===== src/rtl/fifo_pkg.sv =====
// Shared definitions for the asymmetric FWFT FIFO and its feeders.
// Contents:
//   FIFO_WR_W / FIFO_RD_W / FIFO_DEPTH : FIFO geometry
//   wr_state_t                         : wide-writer sequencer state
//   wide_beat_t                        : 128-bit beat plus its framing flags
package fifo_pkg;
   localparam int FIFO_WR_W  = 64;
   localparam int FIFO_RD_W  = 128;
   localparam int FIFO_DEPTH = 2048;

   typedef enum logic [1:0] {WR_IDLE, WR_SEND_HI, WR_SEND_LO} wr_state_t;

   typedef struct packed {
      logic [127:0] data;
      logic         last;
      logic         half;
   } wide_beat_t;
endpackage


===== src/rtl/fifo_wide_writer.sv =====
// fifo_wide_writer: splits 128-bit stream beats into two 64-bit FIFO writes,
// upper half first, so the FIFO's 128-bit read word reproduces the beat.
// A half-valid beat has its low word replaced by PAD_WORD, which keeps the
// FIFO word count even and lets the reader drain the final word.
//
// Ports:
//   wr_clk, reset        FIFO write clock; synchronous active-high reset
//   s_valid/s_ready      input beat handshake
//   s_data/s_last/s_half beat payload, packet end, upper-half-only flag
//   fifo_full            registered full flag from the FIFO
//   fifo_wr_en/fifo_din  FIFO write port
//   busy                 holding register occupied
//   pkt_count/word_count packets / 64-bit words written (wrapping)
//   err_half             sticky: s_half accepted without s_last
//   stall_cycles         (WR_STATS_EN only) saturating count of cycles
//                        spent stalled by fifo_full while sending
//
// Optional macro: WR_STATS_EN adds the stall_cycles port and counter.
module fifo_wide_writer
   import fifo_pkg::*;
#(
   parameter int                DIN_W    = 128,
   parameter int                DOUT_W   = 64,
   parameter logic [DOUT_W-1:0] PAD_WORD = '0,
   parameter int                CNT_W    = 16
) (
   input  logic              wr_clk,
   input  logic              reset,
   input  logic              s_valid,
   input  logic [DIN_W-1:0]  s_data,
   input  logic              s_last,
   input  logic              s_half,
   output logic              s_ready,
   input  logic              fifo_full,
   output logic              fifo_wr_en,
   output logic [DOUT_W-1:0] fifo_din,
   output logic              busy,
   output logic [CNT_W-1:0]  pkt_count,
   output logic [CNT_W-1:0]  word_count,
   output logic              err_half
`ifdef WR_STATS_EN
   ,output logic [CNT_W-1:0] stall_cycles
`endif
);

   wr_state_t  state_q, state_d;
   wide_beat_t hold_q;
   logic       accept;

   assign accept = s_valid & s_ready;
   assign busy   = (state_q != WR_IDLE);

   // Next state and the combinational write-port mux.
   always_comb begin
      state_d    = state_q;
      s_ready    = 1'b0;
      fifo_wr_en = 1'b0;
      fifo_din   = '0;
      case (state_q)
         WR_IDLE: begin
            s_ready = 1'b1;
            if (s_valid) state_d = WR_SEND_HI;
         end
         WR_SEND_HI: begin
            fifo_din   = hold_q.data[DIN_W-1:DOUT_W];
            fifo_wr_en = ~fifo_full;
            if (!fifo_full) state_d = WR_SEND_LO;
         end
         WR_SEND_LO: begin
            fifo_din   = hold_q.half ? PAD_WORD : hold_q.data[DOUT_W-1:0];
            fifo_wr_en = ~fifo_full;
            // The holding register frees up on this write, so the next beat
            // can land in the same cycle and keep the write port saturated.
            s_ready    = ~fifo_full;
            if (!fifo_full) state_d = s_valid ? WR_SEND_HI : WR_IDLE;
         end
         default: state_d = WR_IDLE;
      endcase
   end

   always_ff @(posedge wr_clk) begin
      if (reset) begin
         state_q    <= WR_IDLE;
         hold_q     <= '0;
         pkt_count  <= '0;
         word_count <= '0;
         err_half   <= 1'b0;
      end else begin
         state_q <= state_d;
         if (accept) begin
            hold_q.data <= s_data;
            hold_q.last <= s_last;
            hold_q.half <= s_half;
            if (s_half && !s_last) err_half <= 1'b1;
         end
         if (fifo_wr_en) word_count <= word_count + CNT_W'(1);
         if (fifo_wr_en && state_q == WR_SEND_LO && hold_q.last)
            pkt_count <= pkt_count + CNT_W'(1);
      end
   end

`ifdef WR_STATS_EN
   always_ff @(posedge wr_clk) begin
      if (reset)
         stall_cycles <= '0;
      else if (busy && fifo_full && stall_cycles != '1)
         stall_cycles <= stall_cycles + CNT_W'(1);
   end
`endif

endmodule


===== config.mk =====
export PLATFORM = asap7
export DESIGN_NAME = fifo_wide_writer
export DESIGN_NICKNAME = d
export VERILOG_FILES = /design/src/rtl/fifo_pkg.sv /design/src/rtl/fifo_wide_writer.sv
export SDC_FILE = /design/constraint.sdc
export NUM_CORES = 1
export LEC_CHECK = 0
export BUFFER_PORTS_ARGS = -buffer_cell BUFx2_ASAP7_75t_R
export CAP_MARGIN = 5
export CORE_MARGIN = 1
export CORE_UTILIZATION = 50
export CORNER = BC
export DETAILED_ROUTE_END_ITERATION = 8
export GPL_ROUTABILITY_DRIVEN = 0
export GPL_TIMING_DRIVEN = 0
export PLACE_DENSITY = 0.73
export SLEW_MARGIN = 15
export SYNTH_ARGS = -nofsm -noshare
export SYNTH_HDL_FRONTEND = slang
export SYNTH_SLANG_ARGS = --single-unit

===== constraint.sdc =====
# times in ps, capacitances in fF
create_clock -name wr_clk -period 230 [get_ports wr_clk]
set_clock_uncertainty 5 [all_clocks]
set_input_delay 34.5 -clock wr_clk [delete_from_list [all_inputs] [get_ports wr_clk]]
set_output_delay 34.5 -clock wr_clk [all_outputs]
set_load 2 [all_outputs]

==> metrics.txt, run 1 <==
crit path DAT=213 ps; Worst Hold Class=input port to flip-flop; Initial DRC Count=239; Max-cap violations=0; final setup margin=-22.7 ps; via count=9523; sequential share of the synthesized area=0.452; htree depth=4; Post-Syn Nets=872; Worst Reg2Reg Path Length in Cells=7; Area contributors post-synth=DFFHQNx1 (45%), OA211x2 (14%), NAND2x1 (11%), OAI22x1 (8.8%), BUFx2 (3.7%); WP buf/inv=4; core area=208 sq um; Psw=770 uW; failing checks=setup timing; Synth area leader=DFFHQNx1; Post-Synthesis Cells=738; Hold Crit Start=s_half; Max clock buf depth=2; CP startpoint kind=flip-flop; CTS tree=done; Die Width=16.6 um; Cells after DPL=1076; PortBufs=232; RSZ-0062 raised after global routing=yes; Critical Path Source=state_q[0]$_SDFFE_PP0P_; Std-Cell Rows=53; Worst path slowest cell=DFFHQNx1; GRT overflow=0; flop2flop setup slack=15 ps; Avg Vias per Cell=6.88; die area=275 sq um; measured slew at the worst slew-check pin=77.6 ps; drt pass-1 iters=4; Final setup viols=64; critical path cell sequence=BUFx6f -> AND2x4 -> NAND2x2 -> BUFx6f -> BUFx6f -> OAI22x1 -> BUFx2; synthesis warning total=1; synthesized cell area=106 sq um; DR WL M3=1420 um; sequential power share=0.417; CP required=191 ps; post-placement cell area=126 sq um; Power Total=3010 uW; syn_area_per_cell=0.144 sq um; Place WS=4.86 ps; combinational group share of total power=0.185; DRC=0; share of cells above drive strength 1=0.611; All-Layer GR Usage=0.123; VDD IR max=8.05 mV; share of the synthesized area in the top cell type=0.452; reg-to-reg endpoint=word_count[14]$_SDFFE_PP0P_; Max-slew headroom=0.758; crit path time final=253 ps; CP top delay family=buffers and inverters; leakage power=0.103 uW; Root Driver=BUFx4; Pins Over Slew Limit=0; Reg-to-Reg Start=state_q[0]$_SDFFE_PP0P_; post-DR wirelength/cell=2.10 um; final hold vios=0; DPL Wire Length=1900 um; P_int=2240 uW; Synth async-reset ratio=0; Most Frequent Cell on Critical Path=BUFx6f; kind of critical path=flip-flop to output port; Max FO, Critical Path=5; Final Util=0.762; Initial Util=0.512; antenna cells=0; switch share=0.256; Synth-to-Final Area Change=48.8%; TritonCTS buffer count=17; Routed Antenna Nets=0; fin nets=1401; IO Count=234; number of global-route vias before repair=8945; crit share post-route=1.10; drt total wl=2910 um; Final Cell Area=158 sq um; first-pass GRT wire length=4440 um; pwr dens=19000 mW/mm^2; Setup crit end kind=output port; M4 WL=262 um; Die H=16.6 um; largest net degree at the start of global routing=17; outcome=complete, but fails checks; number of synthesized register bits=165; Worst-path clk slew=14 ps; prevailing post-synth register cell=DFFHQNx1; Critical Path End=fifo_din[22]; critical path depth=7; final non-filler cell total=1385; post-synth cell types=33; Clk pwr share=0.398; maximum clock rate=3.96 GHz; DRT M2 WL=1100 um; top sig layer=M5; delay of the slowest critical-path stage=38 ps; clk sinks=165; worst skew pair latency=64 ps
-- per-layer routing --
metal	vias up	GRT usage
M7	-	0
M6	0	0
M5	0	0.0414
M4	142	0.0359
M3	633	0.246
M2	5029	0.278
M1	3719	-
-- logic make-up after synthesis --
group,count (synthesis),synth area share
compound gates,227,0.275
xor+xnor,6,0.00917
simple gates,230,0.197
flops,165,0.452
buf+inv,110,0.0679
-- power by group through the flow --
| stage | registers, uW | logic [uW] | clock network (uW) |
|---|---|---|---|
| after global placement | 1290 | 403 | 0 |
| after CTS | 1250 | 534 | 1200 |
| after global routing | 1260 | 579 | 1240 |
| after floorplan | 1280 | 296 | 0 |
| final | 1250 | 558 | 1200 |
| after detailed placement | 1290 | 404 | 0 |
-- sequential cells by signal, indices dropped and copies added, names as in the netlist --
register    cells
err_half        1
hold_q        130
pkt_count      16
state_q         2
word_count     16
-- synth_stat cells, types with 2 or more instances --
cell type,n
OR5x1,10
OAI22x1,64
DFFHQNx1,165
XNOR2x2,5
AO31x2,8
OR4x1,13
AND4x1,3
AND5x1,4
OA211x2,132
OR2x2,5
OA21x2,6
AND3x2,2
AND3x1,21
NOR2x1,13
AO21x1,8
BUFx2,54
NAND2x1,137
OR3x1,13
AND2x2,6
OAI21x1,4
INVx1,41
BUFx6f,3
AOI21x1,2
BUFx3,10
-- stage by stage --
step	TNS [ps]	hold WS (ps)
after floorplan	0	37.2
after global placement	0	39.1
after detailed placement	0	39.1
after CTS	-1285	-13.0
after global routing	-1811	2.25
final	-1258	4.13
-- worst min-delay path by stage --
stage               slack [ps]                          end  cells after the start
global placement            39  word_count[11]$_SDFFE_PP0P_                      1
detailed placement          39  word_count[11]$_SDFFE_PP0P_                      1
floorplan                   37  word_count[11]$_SDFFE_PP0P_                      1
global route                 2        err_half$_SDFFE_PP0P_                      4
CTS                        -13       hold_q[6]$_SDFFE_PP0P_                      2
finish                       4        err_half$_SDFFE_PP0P_                      4
-- worst register-to-register path, stage delays in order, from the launching register on --
cell and delay, ps:
DFFHQNx1 38, BUFx6f 16, BUFx3 17, XNOR2x1 27
BUFx3 20, NOR3x1 37, AO31x2 28, AND3x2 20
-- cell usage in the layout (no fill, tap or decap), types with 2 or more instances in the layout --
cell	instances
OR4x1	13
AND5x1	4
AND3x2	2
NAND2x1	135
BUFx24	5
OA21x2	6
BUFx12f	15
BUFx6f	10
AND3x1	21
AO31x2	8
BUFx2	479
CKINVDCx5p33	3
OAI21x1	4
OR2x2	5
NOR2x1	13
AO21x1	8
AND2x2	5
INVx1	40
OR3x1	13
BUFx3	72
OAI22x1	64
INVx5	2
DFFHQNx1	165
OR5x1	10
INVx3	2
AOI21x1	2
NAND2x2	3
BUFx4f	3
XNOR2x2	5
BUFx10	16
OA211x2	132
AND4x1	3
-- layout make-up --
cell class | count | area, sq um
Multi-Input combinational cell | 464 | 51.5
Fill cell | 911 | 49.4
Sequential cell | 165 | 48.1
Timing Repair Buffer | 509 | 39.3
Buffer | 68 | 7.44
Clock buffer | 24 | 5.74
Tap cell | 106 | 3.09
Inverter | 42 | 1.88
Clock inverter | 7 | 1.36
-- repair_timing --
item / 4_1_cts / 5_1_grt
setup buffers: 6 / 2
pin swaps: 22 / 3
setup endpoints to repair: 64 / 65
gates resized for setup: 128 / 7
hold endpoints to repair: 137 / 20
hold buffers: 225 / 37
cloned: 8 / 0
No activity file was read; power rests on OpenSTA's default activity.
==> inputs of run 2 (changes only) <==
--- a/config.mk
+++ b/config.mk
@@ -5,8 +5,10 @@
 export SDC_FILE = /design/constraint.sdc
 export NUM_CORES = 1
 export LEC_CHECK = 0
+export ABC_AREA = 1
 export BUFFER_PORTS_ARGS = -buffer_cell BUFx2_ASAP7_75t_R
 export CAP_MARGIN = 5
+export CORE_ASPECT_RATIO = 1.1
 export CORE_MARGIN = 1
 export CORE_UTILIZATION = 50
 export CORNER = BC
==> run 2 against run 1 <==
The run still ends with setup timing unresolved. Sequential power decreased by 3%. Utilization fell by 6.9 points. Hold slack got worse by 1.5 ps. Register-to-register slack gained 5 ps. Final cell count increased by 5.6%. Largest cell class unchanged. Largest power group unchanged.
==> metrics.txt, run 2 <==
outcome=complete, but fails checks; failing checks=setup timing; Most Frequent Cell on Critical Path=BUFx6f; Routed Antenna Nets=0 (unchanged); crit path time final=257 ps (+4.04 ps); largest reg by FF count=hold_q; commonest non-fill, non-tap cell in the layout=BUFx2; Worst Hold Class=input port to flip-flop; synthesis warning total=1 (unchanged); hold path cells=4 (unchanged); crit share post-route=1.12 (+0.0176); sequential power share=0.417 (about the same); CP top delay family=buffers and inverters; combinational group share of total power=0.208 (+0.023); Std-Cell Rows=58 (+9.4%); kind of critical path=flip-flop to output port; flop2flop setup slack=20 ps (+5 ps); sequential share of the synthesized area=0.419 (-0.0324); Worst-path clk slew=14 ps (about the same); final setup margin=-26.7 ps (-4.04 ps); drt total wl=2870 um (-1.4%); CTS tree=done; Initial Util=0.510 (-0.00226); TritonCTS buffer count=17 (unchanged); post-DR wirelength/cell=1.96 um (-6.7%); Psw=772 uW (+0.26%); share of cells above drive strength 1=0.598 (-0.0130); maximum clock rate=3.90 GHz (-1.6%); htree depth=4 (unchanged); GRT overflow=0 (unchanged); switch share=0.267 (+0.0107); Max clock buf depth=2 (unchanged); compound-gate portion of the synthesized area=0.333 (+0.0584); largest family of logic cells by synthesized area=compound AO/OA/AOI/OAI gates; DRC=0 (unchanged); Reg-to-Reg Start=state_q[0]$_SDFFE_PP0P_; Place WS=3.77 ps (-1.10 ps); most frequent cell after synthesis=OA21x2; syn_area_per_cell=0.126 sq um (-13%); register area=48.1 sq um (about the same); Final setup viols=65 (+1.6%); Root Driver=BUFx4; final hold vios=0 (unchanged); DPL Wire Length=2040 um (+7.6%); Clk pwr share=0.375 (-0.023); Pins Over Slew Limit=0 (unchanged); Worst Reg2Reg Path Length in Cells=9 (+2); Max FO, Critical Path=10 (+5); via count=9666 (+1.5%); CP startpoint kind=flip-flop; IO Count=234 (unchanged); leakage power=0.0966 uW (-6.4%); first-pass GRT wire length=4430 um (-0.14%); RSZ-0062 raised after global routing=yes; max reg flops=130 (unchanged); Max-cap violations=0 (unchanged); Die Width=16.4 um (-0.91%); fin nets=1468 (+4.8%); largest net degree at the start of global routing=17 (unchanged); Setup crit end kind=output port; CP required=191 ps (about the same); synthesized cell area=115 sq um (+7.7%); TNS Setup=-1462 ps (-204 ps); xor/xnor cell area share of the yosys netlist=0.00140 (-0.00778); Initial DRC Count=157 (-34%); Filler cells=1207 (+32%); Synth async-reset ratio=0 (unchanged); pwr dens=18600 mW/mm^2 (-2.2%); number of global-route vias before repair=9365 (+4.7%); All-Layer GR Usage=0.117 (-0.00620); most frequent cells in the layout=BUFx2 (380), OA21x2 (266), INVx1 (171); PortBufs=232 (unchanged); crit path DAT=217 ps (+4 ps); drt pass-1 iters=4 (unchanged); delay of the slowest critical-path stage=49 ps (+11 ps); P_int=2120 uW (-5.2%); DRT M2 WL=1050 um (-4.5%); Post-Syn Nets=1045 (+20%); WP buf/inv=4 (unchanged); post-synthesis adder-cell area fraction=0 (unchanged); prevailing post-synth register cell=DFFHQNx1; Worst path slowest cell=DFFHQNx2; post-synth cell types=27 (-18%); number of synthesized register bits=165 (unchanged); leading registers by flop count=hold_q x130, pkt_count x16, word_count x16; Multi-input gate area=51.9 sq um (+0.88%); core area=225 sq um (+8.2%); critical path cell sequence=BUFx6f -> NOR2x2 -> BUFx6f -> BUFx6f -> AO32x1 -> BUFx3; measured slew at the worst slew-check pin=46.0 ps (-31.5 ps); worst skew pair latency=63 ps (about the same); Post-Synthesis Cells=911 (+23%); Max-slew headroom=0.856 (+0.0985); die area=294 sq um (+6.8%); reg-to-reg endpoint=word_count[6]$_SDFFE_PP0P_; share of the synthesized area in the top cell type=0.419 (-0.0324); DR WL M3=1370 um (-3.7%); Synth-to-Final Area Change=35.9%; Die H=17.9 um (+7.8%); Worst Hold End=hold_q[48]$_SDFFE_PP0P_; Hold Crit Start=s_data[46]; VDD IR max=7.68 mV (-4.7%); Area contributors post-synth=DFFHQNx1 (42%), OA21x2 (24%), INVx1 (6.5%), AO32x1 (6.5%), NOR2x1 (4.3%); synth cell count leaders=OA21x2 (266), INVx1 (171), DFFHQNx1 (165); Simple-Gate Fraction of Synth Area=0.118 (-0.0789); antenna cells=0 (unchanged); clk sinks=165 (unchanged); Avg Vias per Cell=6.61 (-3.9%); M4 WL=296 um (+13%); Synth area leader=DFFHQNx1; Final Util=0.693 (-0.0692)
-- run 2: changes by cell type after synthesis, sizes merged, moves of 10 or more --
cell	delta
AND3	-13
AO32	+64
INV	+135
NAND2	-95
NOR2	+48
OA21	+260
OA211	-131
OAI21	+13
OAI22	-64
OR3	-14
OR4	-14
OR5	-10
-- run 2: power groups by stage --
stage                     registers, uW  clock network (uW)  logic [uW]
after global routing               1210                1120         628
after global placement             1240                   0         512
after floorplan                    1240                   0         389
final                              1210                1080         604
after CTS                          1210                1090         594
after detailed placement           1240                   0         513
-- run 2: worst max-delay path by stage --
| stage | from | endpoint | slack [ps] | cells after the start |
|---|---|---|---|---|
| global route | state_q[0]$_SDFFE_PP0P_ | fifo_din[15] | -33 | 6 |
| global placement | state_q[1]$_SDFFE_PP0P_ | fifo_din[15] | 4 | 6 |
| floorplan | state_q[1]$_SDFFE_PP0P_ | fifo_din[10] | 37 | 5 |
| finish | state_q[0]$_SDFFE_PP0P_ | fifo_din[15] | -27 | 6 |
| detailed placement | state_q[1]$_SDFFE_PP0P_ | fifo_din[15] | 4 | 6 |
| CTS | state_q[1]$_SDFFE_PP0P_ | fifo_din[38] | -27 | 6 |
-- run 2: area by class of cell --
cell class	instances	area share
Multi-Input combinational cell	501	0.333
Sequential cell	165	0.309
Timing Repair Buffer	404	0.195
Inverter	177	0.0506
Buffer	68	0.0483
Clock buffer	21	0.0292
Tap cell	116	0.0217
Clock inverter	11	0.0129
-- run 2: timing repair --
action,4_1_cts,5_1_grt
pin swaps,0,1
resized for setup,69,8
hold endpoints to repair,138,23
setup buffers,13,0
hold buffers,134,23
endpoints found under the setup margin,65,65
gates cloned,3,0
-- run 2: routing by layer --
metal,up-vias,share of wire,GRT usage
M1,3861,-,-
M2,5035,0.37,0.261
M5,0,0.052,0.0445
M7,-,0,0
M6,0,0,0
M3,602,0.48,0.236
M4,168,0.10,0.0327
-- run 2: cells by family after synthesis --
logic type                after synthesis
AOI/OAI and AO/OA                     361
xor gates and xnor gates                1
buffers and inverters                 245
DFF                                   165
and+or+nand+nor                       139
-- run 2: per-stage QoR --
step                total power (uW)  area, sq um  hold slack, ps  cells
global route                    2960          156           0.144   1463
detailed placement              1760          135            36.2   1259
floorplan                       1630          115            33.4    911
finish                          2900          156            2.59   1463
CTS                             2890          154           0.530   1441
global placement                1750          135            35.2   1259
-- run 2: worst register-to-register path, delay by kind of cell (launching register included) --
family	cells	stage delay, ps
compound gates	2	30
buf+inv	4	70
flops	1	50
simple gates	3	49
==> inputs of run 3 (changes only) <==
==> constraint.sdc (replaced) <==
# times in ps, capacitances in fF
create_clock -name wr_clk -period 230 [get_ports wr_clk]
set_clock_uncertainty 5 [all_clocks]
set_input_delay 11.5 -clock wr_clk [delete_from_list [all_inputs] [get_ports wr_clk]]
set_output_delay 11.5 -clock wr_clk [all_outputs]
set_load 2 [all_outputs]
==> run 3 against run 2 <==
The run still ends with setup timing unresolved. Global-route usage increased by 0.86 points. Via count increased by 15%. Total power increased by 4.3%. First-iteration DRC count increased by 20%. Sequential power about the same. Die area unchanged. Final cell count increased by 17%. Maximum frequency increased by 9.7%. Critical endpoint unchanged. Largest power group unchanged.
==> metrics.txt, run 3 (synthesized netlist as in run 2, its figures left out) <==
kind of critical path=flip-flop to output port; Root Driver=BUFx4; failing checks=setup timing; clk sinks=165 (unchanged); Max clock buf depth=2 (unchanged); most frequent cells in the layout=BUFx2 (614), OA21x2 (266), INVx1 (171); crit path time final=234 ps (-22.7 ps); TNS Setup=-57.8 ps (+1404 ps); crit share post-route=1.02 (-0.0986); fin nets=1717 (+17%); final setup margin=-4.04 ps (+22.7 ps); htree depth=4 (unchanged); Filler cells=1041 (-14%); leakage power=0.108 uW (+12%); Max FO, Critical Path=10 (unchanged); Final Cell Area=174 sq um (+12%); Most Frequent Cell on Critical Path=BUFx6f; first-pass GRT wire length=4750 um (+7.2%); Critical Path Source=state_q[0]$_SDFFE_PP0P_; pwr dens=17300 mW/mm^2 (-6.7%); final hold vios=0 (unchanged); TritonCTS buffer count=17 (unchanged); PortBufs=232 (unchanged); worst skew pair latency=63 ps (about the same); Avg Vias per Cell=6.47 (-2.0%); Critical Path End=fifo_din[15]; Max-cap violations=0 (unchanged); largest reg by FF count=hold_q; CTS tree=done; Die Width=16.4 um (unchanged); Max-slew headroom=0.853 (-0.00297); RSZ-0062 raised after global routing=yes; All-Layer GR Usage=0.126 (+0.00855); share of cells above drive strength 1=0.660 (+0.0628); outcome=complete, but fails checks; Worst path slowest cell=DFFHQNx2; Initial DRC Count=188 (+20%); max reg flops=130 (unchanged); Std-Cell Rows=58 (unchanged); Synth-to-Final Area Change=51.9%; Power Total=3020 uW (+4.3%); Setup crit end kind=output port; measured slew at the worst slew-check pin=47.0 ps (+0.950 ps); via count=11100 (+15%); die area=294 sq um (unchanged); CP required=214 ps (+23 ps); maximum clock rate=4.27 GHz (+9.7%); delay of the slowest critical-path stage=49 ps (about the same); Routed Antenna Nets=0 (unchanged); antenna cells=0 (unchanged); critical path cell sequence=BUFx6f -> NOR2x2 -> BUFx6f -> BUFx6f -> AO32x1 -> BUFx3; post-placement cell area=135 sq um (unchanged); drt total wl=3290 um (+15%); VDD IR max=7.26 mV (-5.5%); DPL Wire Length=2040 um (unchanged); Initial Util=0.510 (unchanged); Reg-to-Reg Start=state_q[0]$_SDFFE_PP0P_; Pins Over Slew Limit=0 (unchanged); Final setup viols=41 (-37%); reg-to-reg endpoint=err_half$_SDFFE_PP0P_; flop2flop setup slack=7 ps (-12 ps); post-DR wirelength/cell=1.92 um (-2.1%); GRT overflow=0 (unchanged); drt pass-1 iters=4 (unchanged); Worst Reg2Reg Path Length in Cells=11 (+2); number of global-route vias before repair=10200 (+8.6%); Die H=17.9 um (unchanged); Worst-path clk slew=15 ps (about the same); IO Count=234 (unchanged); largest net degree at the start of global routing=17 (unchanged); CP startpoint kind=flip-flop; leading registers by flop count=hold_q x130, pkt_count x16, word_count x16; core area=225 sq um (unchanged); commonest non-fill, non-tap cell in the layout=BUFx2; Worst Hold Class=input port to flip-flop; crit path DAT=218 ps (about the same); DRC=0 (unchanged)
run 3: changes by cell type in the layout (fill, tap and decap cells not counted), sizes merged:
cell,before,now
BUF,493,742
run 3: per-layer routing:
layer / GRT usage / wire length, um
M3: 0.261 / 1670
M2: 0.269 / 1100
M7: 0 / 0
M5: 0.0508 / 173
M4: 0.0337 / 344
M6: 0 / 0
run 3: power by group:
group	total [uW]	switching, uW	internal, uW
registers	1210	25.0	1180
clock network	1090	484	601
logic	727	300	427
total	3020	809	2210
run 3: stage by stage:
step	setup WS [ps]	std cells	hold slack (ps)	utilization
finish	-4.04	1712	1.65	0.775
global route	-11.4	1712	0.215	0.775
CTS	-2.78	1566	-32.3	0.726
detailed placement	26.8	1259	21.3	0.600
global placement	27.5	1259	21.3	0.600
floorplan	48.5	911	10.4	-
run 3: worst max-delay path, delay by kind of cell (launching register included):
family / cells / cell delay [ps]
flops: 1 / 49
compound gates: 1 / 25
simple gates: 1 / 11
buf+inv: 4 / 66
run 3: area by class of cell:
type	count	area, sq um	share of cell area
buffer	68	7.65	0.0439
clock buffer	21	4.55	0.0261
clock inverter	11	2.01	0.0115
inverter	177	7.89	0.0453
multi-input combinational	501	51.9	0.298
sequential	165	48.1	0.276
tap	116	3.38	0.0194
timing repair buffer	653	48.7	0.280
run 3: worst min path at each step:
stage | end | start | slack (ps) | cells after the start
global placement | pkt_count[7]$_SDFFE_PP0P_ | reset | 21 | 2
finish | hold_q[54]$_SDFFE_PP0P_ | s_data[52] | 2 | 6
detailed placement | pkt_count[7]$_SDFFE_PP0P_ | reset | 21 | 2
floorplan | hold_q[0]$_SDFFE_PP0P_ | s_half | 10 | 2
CTS | hold_q[33]$_SDFFE_PP0P_ | s_data[31] | -32 | 3
global route | hold_q[11]$_SDFFE_PP0P_ | s_data[9] | 0.2 | 6
run 3: timing repair:
action | CTS | global route
gates resized for setup | 71 | 14
pin swaps | 18 | 0
hold buffers | 262 | 141
setup endpoints to repair | 64 | 64
setup buffers | 11 | 5
endpoints found under the hold margin | 148 | 48
gates cloned | 2 | 0
